[src/rtl/run_event_monitor.sv]
// run_event_monitor
//   Sits downstream of the serial run detector. It watches the detector's input
//   bit w and its flag z, which is high while at least five equal consecutive bits
//   persist. From these it counts detected runs, records the bit value of each run,
//   measures the current run length and the longest completed run, and raises a
//   sticky interrupt. All outputs come straight from flops.
//
// Ports
//   clk        in   1      single clock, all logic on posedge
//   rst_n      in   1      synchronous active-low reset
//   w          in   1      serial bit stream that also feeds the detector
//   z          in   1      detector flag
//   clr        in   1      clears evt_count, max_run and irq (one-cycle pulse)
//   thresh     in   CNT_W  event count that raises irq; 0 disables this source
//   evt_count  out  CNT_W  number of z rising edges, saturating
//   evt_pol    out  1      bit value of the most recent run
//   run_len    out  LEN_W  cycles z has been high in the current run, 0 when idle
//   max_run    out  LEN_W  longest completed run since reset or clr
//   long_run   out  1      high while the current run is at least LONG_LIM long
//   irq        out  1      sticky interrupt
module run_event_monitor #(
  parameter int CNT_W    = 8,
  parameter int LEN_W    = 8,
  parameter int LONG_LIM = 16
) (
  input  logic             clk,
  input  logic             rst_n,
  input  logic             w,
  input  logic             z,
  input  logic             clr,
  input  logic [CNT_W-1:0] thresh,
  output logic [CNT_W-1:0] evt_count,
  output logic             evt_pol,
  output logic [LEN_W-1:0] run_len,
  output logic [LEN_W-1:0] max_run,
  output logic             long_run,
  output logic             irq
);

  localparam logic [LEN_W-1:0] LONG_LIM_V = LEN_W'(LONG_LIM);

  typedef enum logic [1:0] {
    IDLE = 2'd0,
    RUN  = 2'd1,
    LONG = 2'd2
  } state_t;

  state_t           state_q, state_d;
  logic             w_d_q;
  logic [CNT_W-1:0] evt_count_q, evt_count_d;
  logic             evt_pol_q, evt_pol_d;
  logic [LEN_W-1:0] run_len_q, run_len_d;
  logic [LEN_W-1:0] max_run_q, max_run_d;
  logic             long_run_q, long_run_d;
  logic             irq_q, irq_d;

  logic             evt_hit;
  logic             enter_long;
  logic             run_end;
  logic [CNT_W-1:0] cnt_next;

  function automatic logic [CNT_W-1:0] sat_inc_cnt(input logic [CNT_W-1:0] v);
    return (&v) ? v : v + 1'b1;
  endfunction

  function automatic logic [LEN_W-1:0] sat_inc_len(input logic [LEN_W-1:0] v);
    return (&v) ? v : v + 1'b1;
  endfunction

  always_comb begin
    state_d     = state_q;
    evt_count_d = evt_count_q;
    evt_pol_d   = evt_pol_q;
    run_len_d   = run_len_q;
    max_run_d   = max_run_q;
    irq_d       = irq_q;
    evt_hit     = 1'b0;
    enter_long  = 1'b0;
    run_end     = 1'b0;
    cnt_next    = sat_inc_cnt(evt_count_q);

    case (state_q)
      IDLE: begin
        if (z) begin
          evt_hit   = 1'b1;
          // w_d_q still holds w from the cycle before z rose: the run's bit
          evt_pol_d = w_d_q;
          run_len_d = LEN_W'(1);
          if (LONG_LIM_V == LEN_W'(1)) begin
            state_d    = LONG;
            enter_long = 1'b1;
          end else begin
            state_d = RUN;
          end
        end
      end
      RUN: begin
        if (z) begin
          run_len_d = sat_inc_len(run_len_q);
          if (run_len_d >= LONG_LIM_V) begin
            state_d    = LONG;
            enter_long = 1'b1;
          end
        end else begin
          run_end = 1'b1;
        end
      end
      LONG: begin
        if (z) run_len_d = sat_inc_len(run_len_q);
        else   run_end   = 1'b1;
      end
      default: state_d = IDLE;
    endcase

    if (run_end) begin
      state_d   = IDLE;
      run_len_d = '0;
      if (run_len_q > max_run_q) max_run_d = run_len_q;
    end

    if (evt_hit) begin
      evt_count_d = cnt_next;
      // a count held at saturation is not a new match
      if ((thresh != '0) && (cnt_next == thresh) && (cnt_next != evt_count_q))
        irq_d = 1'b1;
    end
    if (enter_long) irq_d = 1'b1;

    // clr overrides any same-edge increment, max update or irq set
    if (clr) begin
      evt_count_d = '0;
      max_run_d   = '0;
      irq_d       = 1'b0;
    end

    long_run_d = (state_d == LONG);
  end

  always_ff @(posedge clk) begin
    if (!rst_n) begin
      state_q     <= IDLE;
      w_d_q       <= 1'b0;
      evt_count_q <= '0;
      evt_pol_q   <= 1'b0;
      run_len_q   <= '0;
      max_run_q   <= '0;
      long_run_q  <= 1'b0;
      irq_q       <= 1'b0;
    end else begin
      state_q     <= state_d;
      w_d_q       <= w;
      evt_count_q <= evt_count_d;
      evt_pol_q   <= evt_pol_d;
      run_len_q   <= run_len_d;
      max_run_q   <= max_run_d;
      long_run_q  <= long_run_d;
      irq_q       <= irq_d;
    end
  end

  assign evt_count = evt_count_q;
  assign evt_pol   = evt_pol_q;
  assign run_len   = run_len_q;
  assign max_run   = max_run_q;
  assign long_run  = long_run_q;
  assign irq       = irq_q;

endmodule
[config.mk]
export PLATFORM = asap7
export DESIGN_NAME = run_event_monitor
export DESIGN_NICKNAME = d
export VERILOG_FILES = /design/src/rtl/run_event_monitor.sv
export SDC_FILE = /design/constraint.sdc
export NUM_CORES = 1
export LEC_CHECK = 0
export BUFFER_PORTS_ARGS = -buffer_cell BUFx4_ASAP7_75t_R
export CAP_MARGIN = 40
export CORE_MARGIN = 2
export CORE_UTILIZATION = 35
export CORNER = BC
export CTS_BUF_LIST = BUFx2_ASAP7_75t_R BUFx4_ASAP7_75t_R BUFx8_ASAP7_75t_R
export CTS_CLUSTER_DIAMETER = 25
export DETAILED_ROUTE_END_ITERATION = 10
export SLEW_MARGIN = 10
export SYNTH_ARGS = -nofsm -noshare
export SYNTH_HDL_FRONTEND = slang
export SYNTH_SLANG_ARGS = --single-unit
[constraint.sdc]
# times in ps, capacitances in fF
create_clock -name clk -period 420 [get_ports clk]
set_input_delay 21 -clock clk [delete_from_list [all_inputs] [get_ports clk]]
set_output_delay 21 -clock clk [all_outputs]
set_load 0.5 [all_outputs]
# == Word-level counts from Yosys, hierarchy flattened ==
# Cells that the tools add are included.
# totals
input_bits,13
output_inout_bits,27
word_cells,56
ff_bits,30
# classes
n_lt_le_gt_ge,2
n_addsub,2
eq_ne,7
reduce_logical,16
bitwise,1
n_mux,20
# op_table
op,count
$mux 8,4
$add 8x1->8 const B,2
$pmux 8 s2,1
$reduce_and 8->1,2
$mux 1,10
$eq 8x8->1,1
$ge 8x5->1 const B,1
$gt 8x8->1,1
$mux 2,4
$ne 8x8->1,1
$reduce_bool 8->1,1
$pmux 2 s3,1
$reduce_and 2->1,3
$reduce_bool 2->1,3
$reduce_or 2->1,3
$eq 2x2->1 const B,2
$reduce_and 3->1,1
$eq 2x1->1 const B,1
$logic_and 1x1->1,2
$logic_not 2->1,1
$ne 2x1->1 const B,1
$ne 2x2->1 const B,1
$not 1->1,1

# == Longest topological paths before layout ==
# Gate-level depths: netlist of the first run.
# depth
depth_word,8
depth_mapped,8

# == Worst setup path after synthesis of the first run ==
# No wires, ideal clock.
# synth_timing
kind,reg2reg
start,register evt_count_q[1] (netlist: evt_count[1])
end,register irq_q (netlist: irq)
setup_ps,15.0
setup_slack_ps,201.0
path_stages_with_launch,8
t_arrival_ps,203.9
period_less_slack_ps,219.0
path_buffers,1
path_cell_list,DFFHQNx1 OR3x1 BUFx6f OR3x2 AO32x1 XOR2x2 AND4x1 AO21x2
# synth_between
elab_chain_len,7
word_cells_on_any_way,9
# synth_lines
item,line_no,source
start: declaration,50,"logic [CNT_W-1:0] evt_count_q, evt_count_d;"
start signal: assignment,152,evt_count_q <= evt_count_d;
$add 8x1->8 / $reduce_and 8->1 (equally long branches),63,return (&v) ? v : v + 1'b1;
$mux 8,63,
$eq 8x8->1,124,if ((thresh != '0) && (cnt_next == thresh) && (cnt_next != evt_count_q))
$logic_and 1x1->1,124,
$logic_and 1x1->1 (*),124,
$reduce_bool 2->1 (no line) (*),n/a,
$reduce_and 2->1 (no line) (*),n/a,
end signal: assignment,157,irq_q <= irq_d;
end: declaration,55,"logic irq_q, irq_d;"
# Every way passes the cells marked *; elsewhere a longest branch is shown, timed or not.
# A chain may end at the register's enable or synchronous reset.

# == Worst setup path after layout of the first run ==
# layout_timing
start,register evt_count_q[0] (netlist: evt_count[0])
end,register irq_q (netlist: irq)
# Same word-level chain as after synthesis.

==> results, run 1 <==
- The number of global-route vias before repair is 1953.
- The synthesized netlist devotes 0% of its cell area to adder and majority cells.
- Among all cell types in the netlist, the one instantiated most often is INVx1.
- For this run, the number of Yosys warnings is 1.
- The number of top-level design ports is 40.
- The first TritonRoute pass finished after 2 iterations.
- The max-slew violation count came to 0.
- The portion of the post-synthesis area used by sequential elements is 29.46%.
- For the worst-skew pair, the clock arrives at the later sink with an insertion delay of 37 ps.
- The peak fanout along the critical path is 10.
- The first global-routing pass estimated 958 microns of wire.
- The most used flip-flop cell after synthesis is DFFHQNx1.
- For this design the ratio of total power to cell area is 5910 nW/um^2.
- The share of final-layout standard cells stronger than drive strength 1 is 43.66%.
- The post-cts sizing count is 0.
- Setup repair after global routing left no endpoint under its margin.
- The wire length per cell after detailed routing is 1.753 microns.
- The share of the core filled with cells in the final layout is 43.51%.
- The measured slew at the worst slew-check pin is 93.77 ps.
- Measured against its own limit, the worst slew margin works out to 70.70%.
- The number of nets still failing antenna checks after routing is 0.
- After the last flow step, the layout net total stands at 280.
- After routing the design area is 33.69 sq um.
- The worst-case hold slack is 2.474 ps.
- The cell type of the slowest stage on the worst timing path is DFFHQNx1.
- The largest single stage delay on the critical path is 59 ps.
- In this run the worst hold path is classified as primary input to flip-flop.
- In this run the biggest area consumer among cell types represents 29.46% of the synthesized area.
- Compared with the post-synthesis result, the final layout area differs by 17.37%.
- The start-to-end type of the worst setup path is flip-flop to flip-flop.
- Setup violations remaining at the end of the flow were counted as 0.
- The M2 capacity usage during global routing is 9.891%.
- Data on the critical path is required at its endpoint by 451 ps.
- The total congestion overflow is 0.
- Global routing used 4.338% of the available tracks across all layers.
- STA classifies the critical path endpoint as a flip-flop.
- The routed layout has 2051 vias.
- By area, the combinational part of the netlist is dominated by simple AND/OR/NAND/NOR gates.
- Of the total synthesized cell area, the portion taken by AND, OR, NAND and NOR gates is 27.17%.
- The pin count of the biggest net entering global routing is 19.
- The total length of routed wires is 582 microns.
- The worst path meets setup with 179.7 ps of slack.
- The sequential cell area is 8.456 sq um.
- The flow ran to the end, and the final reports show no timing, DRC or antenna violations.
- CTS placed an instance of BUFx2 at the clock tree root.
- The completed layout was analyzed and its total power is 0.1991 mW.
- Clock tree synthesis found a total of 29 sinks.
- The depth of the CTS H-tree is 2.
- After Yosys synthesis, XOR and XNOR cells account for 9.548% of the synthesized area.
- Clock-pin slew was measured on the worst setup and hold paths at 22 ps.
- Ranked by instance count, the synthesized netlist is headed by INVx1 (39), DFFHQNx1 (29), OA211x2 (16).
- In the global route stage, M3 resource usage came out at 7.872%.
- After global routing, the most crowded layer is M2.
- The area fraction in compound gates after synthesis is 22.70%.
- The shortest period the worst path allows is 240.3 ps.
- Across all register-to-register paths, the minimum setup slack is 180 ps.
- The max-capacitance violation count is 0.
- At the placement stage, the worst setup path has a slack of 176.8 ps.
- Counting the fill cells in the layout gives 417.
- Walking the worst path, the cells encountered are OR3x1 -> OR3x2 -> AO32x1 -> XOR2x2 -> AND4x1 -> AO21x2.
- The overall die width is 13.06 microns.
- DFFHQNx1 takes more of the synthesized area than any other cell.
- The count of input and output buffers is 39.
- The die area is 170.5 sq um.
- Yosys attributes the largest share of cell area to DFFHQNx1 (29%), OA211x2 (6.5%), XNOR2x2 (6.1%), INVx1 (5.9%), NAND3x1 (4.5%).
- For this configuration, the core starts out at a cell density of 37.07%.
- The async set-or-reset flop fraction in the synthesized netlist is 0%.
- The post-placement cell area is 33.07 sq um.
- Setup total negative slack on the finished layout was measured at 0 ps.
- The number of storage elements in the synthesis netlist is 29.
- The multi-input combinational cells in the finished layout cover a total of 17.06 sq um.
- The post-synthesis instance total is 235.
- The number of non-filler instances in the completed layout is 332.
- The post-detailed-route DRC marker count is 0.
- The congestion estimate from routability-driven global placement came to 0.5258.
- STA classifies the critical path startpoint as a flip-flop.
- The clock tree buffer depth is 2.
- The via-per-instance ratio is 6.178.
- The standby leakage power is 22.66 nW.
- The cell total after placement is 323.
- The floorplan step defined a core boundary enclosing 77.45 sq um.
- The count of distinct cell types in the synthesized netlist is 37.
- The data arrival time of the critical path is 271 ps.
- Dividing the final minimum period by the clock period gives 57.21%.
- Global routing consumed, on the M4 layer, 2.297% of the routing resources.
- The hold violation total from the final report is 0.
- The DRC violation total after the first TritonRoute iteration is 67.
- The CTS tree is done.
- The maximum clock frequency is 4162 MHz.
- The synthesized net count is 248.
- TritonCTS created 5 clock buffers.
- The maximum vdd ir drop is 1039 uV.
- In this run the core area contains 32 standard-cell rows.
- Measured along the y axis, the die boundary spans 13.06 microns.
- The detailed placer's ending HPWL is 462.3 microns.
- The average size of a mapped cell is 0.1222 sq um.
- The antenna diode count is 0.
- The worst clock skew is 3.616 ps.
- After synthesis the cells add up to 28.71 sq um.
worst paths after layout:
| path | start | end | depth (start not counted) |
|---|---|---|---|
| worst min-delay path | z | state_q[0] | 2 |
| worst max-delay path | evt_count[0] | irq | 6 |
| worst max register to register | evt_count[0] | irq | 6 |
| worst min register to register | w_d_q | evt_pol | 2 |
worst max-delay path: cells and delay by family (launching register included):
kind | cells | cell delay [ps]
compound gates | 2 | 41
xor+xnor | 1 | 25
flops | 1 | 59
simple gates | 3 | 108
flip-flops by register name (all words and copies together), names as in the netlist:
signal,flops
evt_pol,1
w_d_q,1
max_run,8
irq,1
run_len,8
state_q,2
evt_count,8
kinds of logic after synthesis:
logic type,count (synthesis)
AOI/OAI and AO/OA,58
xor gates and xnor gates,17
buffers and inverters,54
DFF,29
and+or+nand+nor,77
layout make-up:
cell class	instances	area share, %
clock buffers	6	1.298
clock inverters	2	0.3462
inverters	39	5.063
multi-input cells	152	50.63
flip-flops and latches	29	25.10
well taps	64	5.539
repair buffers	40	12.03
per-layer routing:
metal  vias up  part of all wire (%)  wire length [microns]
M1         863                     -                      -
M2        1092                    44                    255
M3          80                    44                    258
M4          16                   9.6                     56
M5           0                   1.9                     11
M6           0                     0                      0
M7           -                     0                      0
repair_timing:
action / CTS / global route
setup buffers: 0 / 0
hold buffers: 1 / 0
hold endpoints to repair: 1 / 0
cells in the final DEF, fill, tap and decap left out, types with 3 or more instances in the layout:
| cell | synthesis | routed |
|---|---|---|
| AND4x1 | 5 | 5 |
| AND3x1 | 8 | 8 |
| NAND2x1 | 9 | 9 |
| OR3x1 | 12 | 12 |
| BUFx4 | 0 | 39 |
| AO221x1 | 3 | 3 |
| AND2x2 | 11 | 11 |
| AO32x1 | 3 | 3 |
| AO21x1 | 12 | 12 |
| OA21x2 | 12 | 12 |
| XNOR2x2 | 11 | 11 |
| NOR2x1 | 7 | 7 |
| BUFx2 | 8 | 7 |
| OA211x2 | 16 | 16 |
| OAI21x1 | 6 | 6 |
| DFFHQNx1 | 29 | 29 |
| OR2x2 | 4 | 4 |
| XOR2x2 | 5 | 5 |
| NAND3x1 | 8 | 8 |
| INVx1 | 39 | 39 |
power by group:
group | internal (mW) | switching [mW]
Clock | 0.0205 | 0.0374
Sequential | 0.106 | 0.00365
Combinational | 0.0188 | 0.0128
Power figures use the tool's default switching activity.
==> run 2, diff against run 1 <==
--- a/config.mk
+++ b/config.mk
@@ -5,6 +5,7 @@
 export SDC_FILE = /design/constraint.sdc
 export NUM_CORES = 1
 export LEC_CHECK = 0
+export ABC_AREA = 1
 export BUFFER_PORTS_ARGS = -buffer_cell BUFx4_ASAP7_75t_R
 export CAP_MARGIN = 40
 export CORE_MARGIN = 2
==> constraint.sdc (replaced) <==
# times in ps, capacitances in fF
create_clock -name clk -period 190 [get_ports clk]
set_input_delay 9.5 -clock clk [delete_from_list [all_inputs] [get_ports clk]]
set_output_delay 9.5 -clock clk [all_outputs]
set_load 0.5 [all_outputs]
==> run 2 against run 1 <==
Against the previous run: sequential power up 120%; clock power increased by 140%; worst hold slack improved by 0.31 ps; cell count is 25% higher; first-iteration DRC count fell by 51%; worst setup slack worse by 180 ps; critical endpoint is now max_run[0]; highest routed layer unchanged.
==> results, run 2 <==
- The minimum setup slack among reg-to-reg paths is 4 ps (was 180 ps).
- The measured slew at the worst slew-check pin is 65.48 ps (was 93.77 ps).
- The depth of the CTS H-tree is 2 (unchanged).
- The root buffer selected by CTS is BUFx2 (unchanged).
- The post-detailed-route DRC marker count was 0 (unchanged).
- The class of the tightest hold or removal check is primary input to flip-flop (unchanged).
- The maximum clock frequency is 5390 MHz (was 4162 MHz).
- The category of the worst setup path capture point was a flip-flop (unchanged).
- The most used standard cell by instance count after synthesis is INVx1 (unchanged).
- The synthesized net count is 271 (was 248).
- The data arrival time of the critical path is 212 ps (was 271 ps).
- The area used by multi-input combinational logic came to 19.23 sq um (was 17.06 sq um).
- The cell area after layout came to 41.28 sq um (was 33.69 sq um).
- The power density relative to cell area came to 11240 nW/um^2 (was 5910 nW/um^2).
- The share of the synthesized area in the top cell type was 27.54% (was 29.46%).
- The first-pass GRT wire length is 1093 microns (was 958 microns).
- The total vias in the final route was 2353 (was 2051).
- The area inside the core boundary is 85.26 sq um (was 77.45 sq um).
- The max-slew violation count is 0 (unchanged).
- The maximum vdd ir drop is 2917 uV (was 1039 uV).
- The fill cell instance count of the final layout is 468 (was 417).
- The wire length per cell after detailed routing came to 1.587 microns (was 1.753 microns).
- The start-to-end type of the worst setup path is flip-flop to flip-flop (unchanged).
- The average size of a mapped cell is 0.1190 sq um (was 0.1222 sq um).
- The hold violation total from the final report is 0 (unchanged).
- The max-capacitance violation count is 0 (unchanged).
- The count of input and output buffers came to 39 (unchanged).
- Cells taking the most area after synthesis: DFFHQNx1 (28%), AOI21x1 (11%), OAI21x1 (9.9%), NAND2x1 (8.5%), INVx1 (6.0%) (was DFFHQNx1 (29%), OA211x2 (6.5%), XNOR2x2 (6.1%), INVx1 (5.9%), NAND3x1 (4.5%)).
- The pin count of the biggest net entering global routing is 10 (was 19).
- The area added between synthesis and finish is 34.43% (was 17.37%).
- The clock tree buffer depth is 2 (unchanged).
- The largest stage delay on the critical path is 44 ps (was 59 ps).
- The async set-or-reset flop fraction in the synthesized netlist is 0% (unchanged).
- The cell type of the slowest stage on the worst timing path is DFFHQNx1 (unchanged).
- The startpoint kind of the worst setup timing path was a flip-flop (unchanged).
- The number of storage elements in the synthesis netlist is 29 (unchanged).
- The die height is 13.37 microns (was 13.06 microns).
- The post-CTS clock slew at the launch and capture registers of the worst setup and hold paths is 23 ps (was 22 ps).
- The most common cell after layout, fill and taps aside is INVx1.
- The post-synthesis instance total came to 258 (was 235).
- The most used flip-flop cell after synthesis is DFFHQNx1 (unchanged).
- The worst-case hold slack was 2.780 ps (was 2.474 ps).
- The final cycle utilization of the critical path is 97.65% (was 57.21%).
- The share of final-layout standard cells stronger than drive strength 1 is 40.23% (was 43.66%).
- The total congestion overflow is 0 (unchanged).
- Crit-path cells: BUFx3 -> NOR2x2 -> NOR2x1 -> NAND3x1 -> INVx1 -> NAND2x1 -> OAI21x1 -> INVx5 -> OAI21x1 -> AOI21x1 (was OR3x1 -> OR3x2 -> AO32x1 -> XOR2x2 -> AND4x1 -> AO21x2).
- The DRC violation total after the first TritonRoute iteration is 33 (was 67).
- Synth top cells by count: INVx1 (42), NAND2x1 (30), AOI21x1 (29), DFFHQNx1 (29), OAI21x1 (26) (was INVx1 (39), DFFHQNx1 (29), OA211x2 (16)).
- The CTS tree is done (unchanged).
- The post-route worst setup slack is 4.465 ps (was 179.7 ps).
- The peak fanout along the critical path is 8 (was 10).
- The later-pin clock latency in the skew report is 38 ps (was 37 ps).
- The post-synthesis instance area is 30.71 sq um (was 28.71 sq um).
- The number of global-route vias before repair came to 2385 (was 1953).
- Most frequent cells in the layout: INVx1 (42), BUFx4 (39), BUFx3 (35) (was INVx1 (39), BUFx4 (39), DFFHQNx1 (29)).
- The number of buffers inserted during clock tree synthesis is 5 (unchanged).
- The antenna diode count is 0 (unchanged).
- The detailed placer's ending HPWL is 554.1 microns (was 462.3 microns).
- The starting density of the core is 36.01% (was 37.07%).
- The number of nets still failing antenna checks after routing was 0 (unchanged).
- The overall routing resource usage is 4.667% (was 4.338%).
- The data required time at the worst endpoint came to 217 ps (was 451 ps).
- The worst clock skew is 3.801 ps (was 3.616 ps).
- The shortest period the worst path allows is 185.5 ps (was 240.3 ps).
- The Yosys warning count is 1 (unchanged).
- The number of top-level design ports is 40 (unchanged).
- The overall die width is 13.37 microns (was 13.06 microns).
- The first-pass iteration count of the detailed router is 3 (was 2).
- Among the stages of the critical path, the cell type that occurs most often is OAI21x1.
- The total length of routed wires is 660 microns (was 582 microns).
- The final weighted congestion in routability-driven placement came to 0.5551 (was 0.5258).
- The cell type with the highest aggregate area in the netlist is DFFHQNx1 (unchanged).
- The count of distinct cell types in the synthesized netlist came to 30 (was 37).
- Setup repair after global routing missed its margin: true (was false).
- The sequential cell area was 8.486 sq um (was 8.456 sq um).
- The placement row count is 34 (was 32).
- The post-placement cell area is 39.85 sq um (was 33.07 sq um).
- The minimum setup slack after placement was 0.6161 ps (was 176.8 ps).
- The portion of the post-synthesis area used by sequential elements is 27.54% (was 29.46%).
- The number of failing setup endpoints in the final timing report is 0 (unchanged).
- The die area is 178.7 sq um (was 170.5 sq um).
- The via-per-instance ratio is 5.656 (was 6.178).
- The tightest slew margin relative to the limit came to 79.54% (was 70.70%).
- The standby leakage power is 29.69 nW (was 22.66 nW).
- The net count of the finished layout was 360 (was 280).
- The count of clock tree sinks is 29 (unchanged).
- Run status: finished clean (unchanged).
==> run 2: worst max-delay path, delay by kind of cell (launching register included) <==
kind | cells | cell delay [ps]
simple gates | 4 | 47
flops | 1 | 44
buf+inv | 3 | 43
compound gates | 3 | 38
==> run 2: metal layers <==
metal	wire length (microns)	track usage, %	vias up	part of all wire, %
M7	0	0	-	0
M2	282	10.39	1245	43
M5	18	1.203	0	2.7
M4	55	2.172	25	8.3
M1	-	-	995	-
M3	303	8.932	88	46
M6	0	0	0	0
==> run 2: kinds of logic after synthesis <==
logic type	after synthesis	share of synthesized area, %
buffers and inverters	57	10.02
XOR/XNOR	10	5.366
AND/OR/NAND/NOR	84	28.58
AO/OA/AOI/OAI	76	27.64
adder cells (fa/ha/maj)	2	0.8547
flip-flops	29	27.54
==> run 2: path summary, 6_finish.rpt <==
kind         startpoint          to  cells after the start
max reg2reg  max_run[7]  max_run[0]                     10
max          max_run[7]  max_run[0]                     10
min                   z  state_q[0]                      3
min reg2reg       w_d_q     evt_pol                      1
==> run 2: area by class of cell <==
class                           count  share of cell area (%)
Multi-Input combinational cell    172                   46.59
Sequential cell                    29                   20.56
Timing Repair Buffer               85                   20.06
Inverter                           54                   6.570
Tap cell                           68                   4.804
Clock buffer                        8                   1.413
==> run 2: repair_timing <==
item / 4_1_cts / 5_1_grt
endpoints found under the setup margin: 0 / 9
gates resized for setup: 0 / 2
endpoints found under the hold margin: 2 / 0
hold buffers: 5 / 0
setup buffers: 0 / 4
==> run 2: per-stage QoR <==
step	TNS, ps	util (%)	instances	total power, mW
after global routing	-19.35	48.41	416	0.4802
final	0	48.41	416	0.4641
after CTS	0	47.85	412	0.4679
after detailed placement	0	46.73	399	0.3333
after floorplan	0	-	258	0.3009
after global placement	0	46.73	399	0.3332
==> run 2: where the power goes <==
group	total [mW]	internal (mW)	leakage (nW)	switching, mW
clock network	0.138	0.0554	0.348	0.0830
logic	0.0884	0.0428	24.5	0.0456
registers	0.237	0.234	4.84	0.00365
total	0.464	0.332	29.7	0.132
